**src/rtl/flash_sched.sv**
```systemverilog
// flash_sched: grants one of two requesters the flasher, drives the flick
// line through start and an optional single kickback, guards each run with a
// watchdog and counts completed runs.
module flash_sched #(
  parameter logic [7:0] TMO   = 8'd200,
  parameter int         CNT_W = 8
) (
  input  logic             clk,
  input  logic             rst_n,
  input  logic [1:0]       req,
  input  logic [1:0]       req_kick,
  input  logic [2:0]       fl_state,
  input  logic             err_clr,
  output logic [1:0]       gnt,
  output logic             flick,
  output logic             busy,
  output logic [1:0]       done,
  output logic             err,
  output logic [CNT_W-1:0] run_cnt
);

  typedef enum logic [1:0] {IDLE, START, RUN, CMPL} state_t;

  localparam logic [2:0] FL_INIT    = 3'b000;
  localparam logic [2:0] FL_ST_0_15 = 3'b001;
  localparam logic [2:0] FL_ST_15_5 = 3'b010;
  // Last watchdog value before expiry: TMO cycles spent in START/RUN.
  localparam logic [7:0] WD_LAST    = TMO - 8'd1;

  state_t           state, state_next;
  logic [1:0]       gnt_next, done_next;
  logic             owner, owner_next;
  logic             last, last_next;        // requester granted most recently
  logic             kick_pend, kick_next;
  logic             seen_55, seen_next;     // flasher has visited ST_15_5 this run
  logic [7:0]       wd, wd_next;
  logic             err_next;
  logic [CNT_W-1:0] cnt_next;
  logic             win;

  // Round-robin winner: a lone requester wins, a tie goes to the one not granted last.
  always_comb begin
    win = req[1];
    if (req == 2'b11) win = ~last;
  end

  // Next-state and registered-output logic for the run sequence and watchdog.
  always_comb begin
    state_next = state;
    gnt_next   = 2'b00;
    done_next  = 2'b00;
    owner_next = owner;
    last_next  = last;
    kick_next  = kick_pend;
    seen_next  = seen_55;
    wd_next    = wd;
    err_next   = err & ~err_clr;
    cnt_next   = run_cnt;
    case (state)
      IDLE: begin
        if (req != 2'b00) begin
          gnt_next   = win ? 2'b10 : 2'b01;
          owner_next = win;
          last_next  = win;
          kick_next  = req_kick[win];
          seen_next  = 1'b0;
          wd_next    = 8'd0;
          state_next = START;
        end
      end
      START, RUN: begin
        if (wd == WD_LAST) begin
          // Watchdog expiry overrides any flasher progress this cycle.
          err_next   = 1'b1;
          kick_next  = 1'b0;
          wd_next    = 8'd0;
          state_next = IDLE;
        end else begin
          wd_next = wd + 8'd1;
          if (state == START) begin
            if (fl_state == FL_ST_0_15) state_next = RUN;
          end else begin
            if (fl_state == FL_ST_15_5) seen_next = 1'b1;
            if (fl_state == FL_ST_0_15 && seen_55) kick_next = 1'b0;
            if (fl_state == FL_INIT) begin
              state_next = CMPL;
              done_next  = owner ? 2'b10 : 2'b01;
              if (run_cnt != '1) cnt_next = run_cnt + CNT_W'(1);
            end
          end
        end
      end
      CMPL: begin
        state_next = IDLE;
      end
      default: state_next = IDLE;
    endcase
  end

  // State and flag registers with asynchronous active-low reset.
  always_ff @(posedge clk or negedge rst_n) begin
    if (!rst_n) begin
      state     <= IDLE;
      gnt       <= 2'b00;
      done      <= 2'b00;
      owner     <= 1'b0;
      last      <= 1'b1;
      kick_pend <= 1'b0;
      seen_55   <= 1'b0;
      wd        <= 8'd0;
      err       <= 1'b0;
      run_cnt   <= '0;
    end else begin
      state     <= state_next;
      gnt       <= gnt_next;
      done      <= done_next;
      owner     <= owner_next;
      last      <= last_next;
      kick_pend <= kick_next;
      seen_55   <= seen_next;
      wd        <= wd_next;
      err       <= err_next;
      run_cnt   <= cnt_next;
    end
  end

  // Flick drives the flasher in START and during the pending kickback window only.
  always_comb begin
    flick = (state == START) ||
            (state == RUN && kick_pend && fl_state == FL_ST_15_5);
    busy  = (state != IDLE);
  end

endmodule

```
**config.mk**
```make
export PLATFORM = ihp-sg13g2
export DESIGN_NAME = flash_sched
export DESIGN_NICKNAME = d
export VERILOG_FILES = /design/src/rtl/flash_sched.sv
export SDC_FILE = /design/constraint.sdc
export NUM_CORES = 1
export LEC_CHECK = 0
export ABC_AREA = 1
export BUFFER_PORTS_ARGS = -buffer_cell sg13g2_buf_2
export CORE_ASPECT_RATIO = 0.8
export CORE_MARGIN = 25
export CORE_UTILIZATION = 50
export DETAILED_ROUTE_END_ITERATION = 8
export GPL_TIMING_DRIVEN = 1
export PLACE_DENSITY = 0.82
export SKIP_CTS_REPAIR_TIMING = 1
export SYNTH_ARGS = -nofsm -noshare
export SYNTH_HDL_FRONTEND = slang
export SYNTH_SLANG_ARGS = --single-unit
```
**constraint.sdc**
```tcl
create_clock -name clk -period 0.9 [get_ports clk]
set_input_delay 0.045 -clock clk [delete_from_list [all_inputs] [get_ports clk]]
set_output_delay 0.045 -clock clk [all_outputs]
set_load 0.02 [all_outputs]
```
Yosys cells after proc, flatten, opt, wreduce, memory -nomap -nowiden
Index checks and enable logic that the tools add are counted.
{"block": "op_classes", "add_sub_neg": 2, "n_lt_le_gt_ge": 1, "eq_ne": 16, "n_mux": 32, "n_bitwise": 5, "reduce_logical": 16}
{"cell": "2-to-1 mux 2 bit", "n": 13}
{"cell": "adder 8 x 1 -> 8 bit (second input constant)", "n": 2}
{"cell": "2-to-1 mux 8 bit", "n": 2}
{"cell": "case mux 8 bit (2 select lines)", "n": 1}
{"cell": "2-to-1 mux 1 bit", "n": 13}
{"cell": "AND reduction 5 bit", "n": 2}
{"cell": "== test 8 bit (second input constant)", "n": 1}
{"cell": "!= test 2 bit (second input constant)", "n": 4}
{"cell": "!= test 4 bit (second input constant)", "n": 2}
{"cell": "!= test 8 bit (second input constant)", "n": 1}
{"cell": "== test 2 bit (second input constant)", "n": 3}
{"cell": "!= test 3 bit (second input constant)", "n": 2}
{"cell": "case mux 2 bit (3 select lines)", "n": 1}
{"cell": "nonzero test 2 bit", "n": 3}
{"cell": "inverter 1 bit", "n": 4}
{"cell": "case mux 1 bit (2 select lines)", "n": 2}
{"cell": "AND reduction 2 bit", "n": 2}
{"cell": "AND reduction 4 bit", "n": 1}
{"cell": "== test 3 x 1 -> 1 bit (second input constant)", "n": 1}
{"cell": "== test 3 x 2 -> 1 bit (second input constant)", "n": 1}
{"cell": "logical AND 1 bit", "n": 3}
{"cell": "logical NOT 3 bit", "n": 1}
{"cell": "AND reduction 3 bit", "n": 1}
{"cell": "== test 2 x 1 -> 1 bit (second input constant)", "n": 1}
{"cell": "5 further kinds", "n": 5}
{"block": "word_totals", "regBits": 27, "in_bits": 10, "output_inout_bits": 15, "word_cells": 82}

Logic depth before layout (Yosys ltp)
Gate-level depths: netlist of the first run.
{"block": "depth", "ltp_word": 6, "depth_mapped": 9, "ltp_nobuf": 9}

Worst setup path before layout of the first run
OpenSTA, ideal clock, no wires.
{"block": "synth_path", "kind": "flip-flop to flip-flop", "from": "reg run_cnt[0]", "to": "reg run_cnt[5]", "setup_ns": 0.119, "arrival_time_ns": 0.914, "t_required_ns": 0.781, "path_slack_ns": -0.132, "path_stages_with_launch": 8, "n_path_buf": 1, "synth_period_minus_slack_ns": 1.032, "path_cell_list": "dfrbpq_1 -> nand3_1 -> nor3_2 -> nand4_1 -> buf_4 -> nand2_2 -> nand2_1 -> nand2_1"}
{"block": "synth_via", "elab_chain_len": 2, "word_cells_on_any_way": 3, "cone_classes": "1 x add/sub; 1 x eq/ne; 1 x reduce/logical"}
{"element": "start: declaration", "line": "19", "text": "output logic [CNT_W-1:0] run_cnt"}
{"element": "start signal: assignment", "line": "123", "text": "run_cnt <= cnt_next;"}
{"element": "branches (longest 2 deep; another with adder 8 x 1 -> 8 bit)"}
Several ways; the timed one is not identified.
A chain may end at the register's enable or synchronous reset.

Final worst setup path of the first run
{"block": "layout_path", "from": "reg run_cnt[2]", "to": "reg run_cnt[0]"}
{"block": "layout_via", "elab_chain_len": 2}
{"element": "!= test 8 bit", "line": "88", "text": "if (run_cnt != '1) cnt_next = run_cnt + CNT_W'(1);"}
{"element": "AND reduction 5 bit (no line)"}
Every way passes these cells.

==> summary.md, run 1 <==
| Metric | Value |
|---|---|
| Status | `finished, violations left` |
| Failing checks | `negative setup slack` |
| WP buf/inv | `1` |
| Switching Share | `0.290` |
| Maximum vdd ir drop | `7490 uV` |
| Initial Util | `0.526` |
| Crit-path slowest cell | `dfrbpq_2` |
| Syn Nets | `172` |
| Area grow syn2layout | `31.3%` |
| Max frequency | `991 MHz` |
| Via density per instance | `5.63` |
| Non-filler instance count after layout | `239` |
| Register area | `1340 sq um` |
| Most common cell after layout, fill and taps aside | `buf_1` |
| CP Launch Type | `flop` |
| # rows | `16` |
| Gr usage total | `0.0466` |
| Post-synthesis compound-gate area fraction | `0.0860` |
| Placed cell count | `220` |
| Max-slew violation count | `0` |
| Largest family of logic cells by synthesized area | `simple AND/OR/NAND/NOR gates` |
| FF-to-FF Start | `run_cnt[2]$_DFFE_PN0P_` |
| Min Tclk post-route | `1.01 ns` |
| Die footprint | `14600 sq um` |
| Initial antenna violation count | `0` |
| CP cell instances | `nand3_1 > nor3_2 > nand4_1 > buf_2 > nand3_1 > nand2_1` |
| Final-report setup violation count | `14` |
| Ys flop type | `dfrbpq_1` |
| Clock skew | `0.00658 ns` |
| Psw | `1.17 mW` |
| Worst Tran Pin Value | `0.230 ns` |
| CTS buffer count | `5` |
| Die height | `113 um` |
| Clock Latency Late Sink | `0.20 ns` |
| Netlist cell types | `21` |
| Slew HR | `0.908` |
| Post-synthesis simple-gate area fraction | `0.300` |
| Clock buffer depth | `2` |
| Multi-input logic area | `1100 sq um` |
| Final HPWL from detailed placement | `3820 um` |
| Worst EP arrival | `1.09 ns` |
| H-tree level count | `2` |
| Part of the power in registers | `0.542` |
| Routability cong. | `0.489` |
| Crit path max-delay family | `simple AND/OR/NAND/NOR gates` |
| Critical setup path kind | `flop to flop` |
| TritonCTS clock tree | `built` |
| RSZ-0062 raised after global routing | `yes` |
| Synthesized flop and latch total | `27` |
| Mapped cell area | `2490 sq um` |
| XOR/XNOR Fraction of Synth Area | `0.0292` |
| Synth warn | `1` |
| Antenna cells | `0` |
| CTS root buf | `buf_4` |
| Pins over their fanout limit | `0` |
| Multiplexer area fraction after synthesis | `0` |
| PortBufs | `24` |
| Max stage delay on crit path | `0.19 ns` |
| I/O pin count | `25` |
| Worst Setup End Kind | `flop` |
| Core ar. | `4730 sq um` |
| PwrDens | `1230 nW/um^2` |
| DRC Markers | `0` |
| Tap cells | `0` |
| DRT iter0 DRCs | `72` |
| Critical Path Fanout Max | `6` |
| Filler cell count | `235` |
| Routed WL | `5180 um` |
| Setup WS pre-CTS | `-0.136 ns` |
| CTS sink count | `27` |
| Clock-pin slew on the worst setup and hold paths | `0.05 ns` |
| Clk pwr share | `0.114` |
| First-pass GRT wire length | `7520 um` |
| Global route total overflow | `0` |
| Hold Crit Class | `input pin to flop` |
| Most frequent cell on the critical path | `nand3_1` |
| Final Instance Area | `3270 sq um` |
| Largest net degree at the start of global routing | `9` |
| Setup WS post-layout | `-0.109 ns` |
| Post-detailed-route count of antenna-violating nets | `0` |
| Share of layout cells above drive strength 1 | `0.339` |
| Max cap viols | `0` |
| Critical path data required time | `0.98 ns` |
| Fin crit share | `1.12` |
| Synthesized area per cell | `15.4 sq um` |
| P_int | `2.87 mW` |
| Vias | `1345` |
| CP Launch Point | `run_cnt[2]$_DFFE_PN0P_` |
| Mapped Cells | `162` |
| Final Hold Viols | `0` |
| Die W | `129 um` |
| Fin nets | `250` |
| Wire per inst | `21.7 um` |
| Number of global-route vias before repair | `1307` |
| Lkg Pwr | `110 nW` |
| Area after DPL | `2960 sq um` |
| Most frequent cells in the layout | `39 x buf_1, 30 x buf_2, 20 x nand2_1, 19 x dfrbpq_1, 16 x nand2_2` |
| Router iterations before antenna repair | `4` |
| Hold Startpoint | `err_clr` |
| Combinational share of power | `0.344` |
| Seq/Total Area, Yosys | `0.531` |
## layout make-up
| cell class | instances | share of cell area |
|---|---|---|
| Clock buffer | 5 | 0.0222 |
| Clock inverter | 1 | 0.00166 |
| Inverter | 21 | 0.0411 |
| Multi-Input combinational cell | 113 | 0.337 |
| Sequential cell | 27 | 0.409 |
| Timing Repair Buffer | 72 | 0.189 |
## layer usage
metal / share of wire / vias up / GRT usage / wire length [um]
Metal5: 0 / - / 0 / 0
Metal4: 0.032 / 0 / 0 / 165
Metal3: 0.42 / 35 / 0.0734 / 2170
Metal2: 0.55 / 606 / 0.118 / 2840
Metal1: - / 704 / - / -
## tightest hold or removal path: stages
cell and delay [ns]:
buf_2 0.05, nand2b_1 0.06, o21ai_1 0.04
## flip-flops by register name, summed over array words and instances, names as in the netlist
signal	flops
done	2
err	1
gnt	2
kick_pend	1
last	1
owner	1
run_cnt	8
seen_55	1
state	2
wd	8
## synthesized netlist by cell type, drive strengths merged, types with 3 or more instances
cell type  instances  area share
xnor2              3       0.017
o21ai             11       0.040
inv               21       0.047
a21o               4       0.020
nor2              14       0.045
a21oi              7       0.026
nand4              4       0.017
nand2b             5       0.018
nand2             36        0.11
nor3               6       0.031
nand3             14       0.051
dfrbpq            27        0.53
nor2b              4       0.015
## worst paths after layout
path | slack [ns] | depth (start not counted) | end
worst max-delay path | -0.11 | 6 | run_cnt[0]$_DFFE_PN0P_
worst min-delay path | 0.03 | 3 | err$_DFF_PN0_
worst max register to register | -0.11 | 6 | run_cnt[0]$_DFFE_PN0P_
worst min register to register | 0.28 | 1 | done[0]$_DFF_PN0_
max in group asynchronous | 0.50 | 2 | wd[1]$_DFFE_PN0P_
min in group asynchronous | 0.09 | 1 | run_cnt[5]$_DFFE_PN0P_
## stage by stage
stage          total power, mW  hold slack (ns)  TNS (ns)   util
6_report                  4.03           0.0307    -0.910  0.691
5_1_grt                   4.27           0.0141     -2.15  0.691
4_1_cts                   3.82           0.0208     -1.12  0.641
3_5_place_dp              3.36            0.234    -0.828  0.625
3_3_place_gp              3.30            0.235    -0.386  0.625
2_1_floorplan             2.88            0.142    -0.707      -
## cell families (layout without fill, tap and decap cells)
family / after synthesis / count (layout)
buffers and inverters: 22 / 99
flip-flops: 27 / 27
XOR/XNOR: 5 / 5
AND/OR/NAND/NOR: 86 / 86
AO/OA/AOI/OAI: 22 / 22
## power by group through the flow
stage / logic, mW / registers, mW / clock network [mW]
5_1_grt: 1.54 / 2.20 / 0.532
4_1_cts: 1.19 / 2.15 / 0.475
2_1_floorplan: 0.642 / 2.24 / 0
3_5_place_dp: 1.18 / 2.18 / 0
6_report: 1.39 / 2.18 / 0.460
3_3_place_gp: 1.13 / 2.16 / 0
Note: power is estimated with default switching activity, not from simulation.
==> inputs of run 2 (changes only) <==
--- a/config.mk
+++ b/config.mk
@@ -12,7 +12,7 @@
 export CORE_UTILIZATION = 50
 export DETAILED_ROUTE_END_ITERATION = 8
 export GPL_TIMING_DRIVEN = 1
-export PLACE_DENSITY = 0.82
+export PLACE_DENSITY = 0.77
 export SKIP_CTS_REPAIR_TIMING = 1
 export SYNTH_ARGS = -nofsm -noshare
 export SYNTH_HDL_FRONTEND = slang
==> run 2 against run 1 <==
The run still ends with negative setup slack unresolved. Combinational power down 11%. Fmax shrank 2.8%. Flip-flop and latch count unchanged. Global-route usage about the same. Core utilization shrank 2.5 points. Clock skew up 0.00061 ns. Clock power shrank 1%. Critical endpoint is now run_cnt[3]$_DFFE_PN0P_. Cell area is 3.6% lower.
==> summary.md, run 2 (synthesis gave the netlist of run 1 again) <==
| Metric | Value |
|---|---|
| Core ar. | `4730 sq um (unchanged)` |
| Routed WL | `4920 um (was 5180 um)` |
| Hold Crit Class | `input pin to flop (unchanged)` |
| Combinational share of power | `0.321 (was 0.344)` |
| DRC Markers | `0 (unchanged)` |
| Pins over their fanout limit | `0 (unchanged)` |
| R2R setup slack | `-0.14 ns (was -0.11 ns)` |
| Psw | `1.10 mW (was 1.17 mW)` |
| CP cell instances | `nand3_1 > nor3_2 > nand4_1 > buf_4 > nand2_2 > nand2_1 > nand2_1 (was nand3_1 > nor3_2 > nand4_1 > buf_2 > nand3_1 > nand2_1)` |
| Die height | `113 um (unchanged)` |
| Min Tclk post-route | `1.04 ns (was 1.01 ns)` |
| Worst hold slack | `0.0436 ns (was 0.0307 ns)` |
| Most frequent cell on the critical path | `nand2_1 (was nand3_1)` |
| Metal2 wire length | `2750 um (was 2840 um)` |
| Global route total overflow | `0 (unchanged)` |
| Most common cell after layout, fill and taps aside | `buf_1 (unchanged)` |
| I/O pin count | `25 (unchanged)` |
| CTS sink count | `27 (unchanged)` |
| Fin nets | `244 (was 250)` |
| Post-Route Utilization | `0.666 (was 0.691)` |
| Filler cell count | `245 (was 235)` |
| Fin crit share | `1.15 (was 1.12)` |
| Initial Util | `0.526 (unchanged)` |
| P_int | `2.78 mW (was 2.87 mW)` |
| Die W | `129 um (unchanged)` |
| Final Instance Area | `3150 sq um (was 3270 sq um)` |
| Routability cong. | `0.498 (was 0.489)` |
| Clk pwr share | `0.117 (was 0.114)` |
| Status | `finished, violations left (unchanged)` |
| CTS root buf | `buf_4 (unchanged)` |
| FF-to-FF Start | `run_cnt[2]$_DFFE_PN0P_ (unchanged)` |
| Post-detailed-route count of antenna-violating nets | `0 (unchanged)` |
| PwrDens | `1230 nW/um^2 (about the same)` |
| RSZ-0062 raised after global routing | `yes (unchanged)` |
| Crit path max-delay family | `simple AND/OR/NAND/NOR gates (unchanged)` |
| Part of the power in registers | `0.562 (was 0.542)` |
| Clock-pin slew on the worst setup and hold paths | `0.05 ns (about the same)` |
| Max stage delay on crit path | `0.19 ns (about the same)` |
| DRT iter0 DRCs | `55 (was 72)` |
| Worst hold stages | `3 (unchanged)` |
| WP buf/inv | `1 (unchanged)` |
| Max frequency | `963 MHz (was 991 MHz)` |
| R2R cell count | `7 (was 6)` |
| TritonCTS clock tree | `built (unchanged)` |
| Switching Share | `0.284 (was 0.290)` |
| Share of layout cells above drive strength 1 | `0.292 (was 0.339)` |
| Metal3 WL post-DR | `2110 um (was 2170 um)` |
| Largest net degree at the start of global routing | `9 (unchanged)` |
| Final-report setup violation count | `19 (was 14)` |
| Reg2reg end | `run_cnt[3]$_DFFE_PN0P_ (was run_cnt[0]$_DFFE_PN0P_)` |
| CP Launch Type | `flop (unchanged)` |
| Slew HR | `0.911 (was 0.908)` |
| Critical path data required time | `0.97 ns (was 0.98 ns)` |
| Critical setup path kind | `flop to flop (unchanged)` |
| Antenna cells | `0 (unchanged)` |
| # rows | `16 (unchanged)` |
| Total Neg Setup Slack | `-1.27 ns (was -0.910 ns)` |
| Vias | `1275 (was 1345)` |
| Worst EP arrival | `1.11 ns (was 1.09 ns)` |
| Critical Path Fanout Max | `7 (was 6)` |
| Maximum vdd ir drop | `14800 uV (was 7490 uV)` |
| CTS buffer count | `5 (unchanged)` |
| Clock buffer depth | `2 (unchanged)` |
| First-pass GRT wire length | `7580 um (was 7520 um)` |
| PortBufs | `24 (unchanged)` |
| Final HPWL from detailed placement | `3840 um (was 3820 um)` |
| Area after DPL | `2940 sq um (was 2960 sq um)` |
| Most frequent cells in the layout | `34 x buf_1, 31 x buf_2, 29 x nand2_1, 20 x dfrbpq_1, 16 x inv_1 (was 39 x buf_1, 30 x buf_2, 20 x nand2_1, 19 x dfrbpq_1, 16 x nand2_2)` |
| H-tree level count | `2 (unchanged)` |
| Metal4 WL | `60 um (was 165 um)` |
| Max-slew violation count | `0 (unchanged)` |
| Router iterations before antenna repair | `4 (unchanged)` |
| Worst Tran Pin Value | `0.222 ns (was 0.230 ns)` |
| Hold Startpoint | `err_clr (unchanged)` |
| Via density per instance | `5.47 (was 5.63)` |
| Initial antenna violation count | `0 (unchanged)` |
| Max cap viols | `0 (unchanged)` |
| Worst Hold End | `err$_DFF_PN0_ (unchanged)` |
| Lkg Pwr | `115 nW (was 110 nW)` |
| Die footprint | `14600 sq um (unchanged)` |
| Number of global-route vias before repair | `1316 (was 1307)` |
| Tap cells | `0 (unchanged)` |
| Crit-path slowest cell | `dfrbpq_2 (unchanged)` |
| Setup WS post-layout | `-0.139 ns (was -0.109 ns)` |
| Failing checks | `negative setup slack (unchanged)` |
| Area grow syn2layout | `26.7% (was 31.3%)` |
| Worst Setup End Kind | `flop (unchanged)` |
| Clock Latency Late Sink | `0.19 ns (was 0.20 ns)` |
| Clock skew | `0.00719 ns (was 0.00658 ns)` |
| Largest regs | `run_cnt: 8 flops, wd: 8 flops (unchanged)` |
| Wire per inst | `21.1 um (was 21.7 um)` |
| Gr usage total | `0.0463 (was 0.0466)` |
| Final Hold Viols | `0 (unchanged)` |
| Total power draw | `3.88 mW (was 4.03 mW)` |
[run 2: cell types whose count changed in the layout (fill, tap and decap cells not counted), moves of 2 or more]
cell	before	now
buf_8	2	0
nand2_2	16	7
nand2_1	20	29
buf_1	39	34
[run 2: tightest hold or removal path, stage by stage]
cell      delay, ns
buf_2          0.05
nand2b_1       0.06
o21ai_1        0.04
[run 2: power by group through the flow]
stage | Sequential, mW | Combinational (mW) | Clock (mW)
4_1_cts | 2.15 | 1.17 | 0.464
5_1_grt | 2.20 | 1.39 | 0.508
3_5_place_dp | 2.18 | 1.16 | 0
6_report | 2.18 | 1.24 | 0.455
3_3_place_gp | 2.17 | 1.13 | 0
2_1_floorplan | 2.24 | 0.642 | 0
[run 2: layout make-up]
type	count	area, sq um	area share
Clock buffer	5	72.6	0.0230
Clock inverter	1	5.44	0.00173
Inverter	21	129	0.0409
Multi-Input combinational cell	113	1070	0.339
Sequential cell	27	1340	0.423
Timing Repair Buffer	66	543	0.172
[run 2: worst max-delay path by stage]
stage / slack [ns] / cells past startpoint / to / start
finish: -0.14 / 7 / run_cnt[3]$_DFFE_PN0P_ / run_cnt[2]$_DFFE_PN0P_
global route: -0.22 / 8 / wd[7]$_DFFE_PN0P_ / wd[0]$_DFFE_PN0P_
CTS: -0.18 / 7 / run_cnt[3]$_DFFE_PN0P_ / run_cnt[0]$_DFFE_PN0P_
detailed placement: -0.14 / 7 / run_cnt[3]$_DFFE_PN0P_ / run_cnt[0]$_DFFE_PN0P_
global placement: -0.07 / 7 / run_cnt[6]$_DFFE_PN0P_ / run_cnt[0]$_DFFE_PN0P_
floorplan: -0.10 / 7 / run_cnt[5]$_DFFE_PN0P_ / run_cnt[0]$_DFFE_PN0P_
[run 2: per-layer routing]
metal | global-route usage | vias to the layer above | share of wire
Metal1 | - | 689 | -
Metal2 | 0.115 | 571 | 0.56
Metal3 | 0.0747 | 15 | 0.43
Metal4 | 0 | 0 | 0.012
Metal5 | 0 | - | 0
[run 2: metrics by stage]
step | instances | setup WS (ns)
floorplan | 162 | -0.102
global placement | 217 | -0.0668
detailed placement | 217 | -0.142
CTS | 223 | -0.183
global route | 233 | -0.222
finish | 233 | -0.139
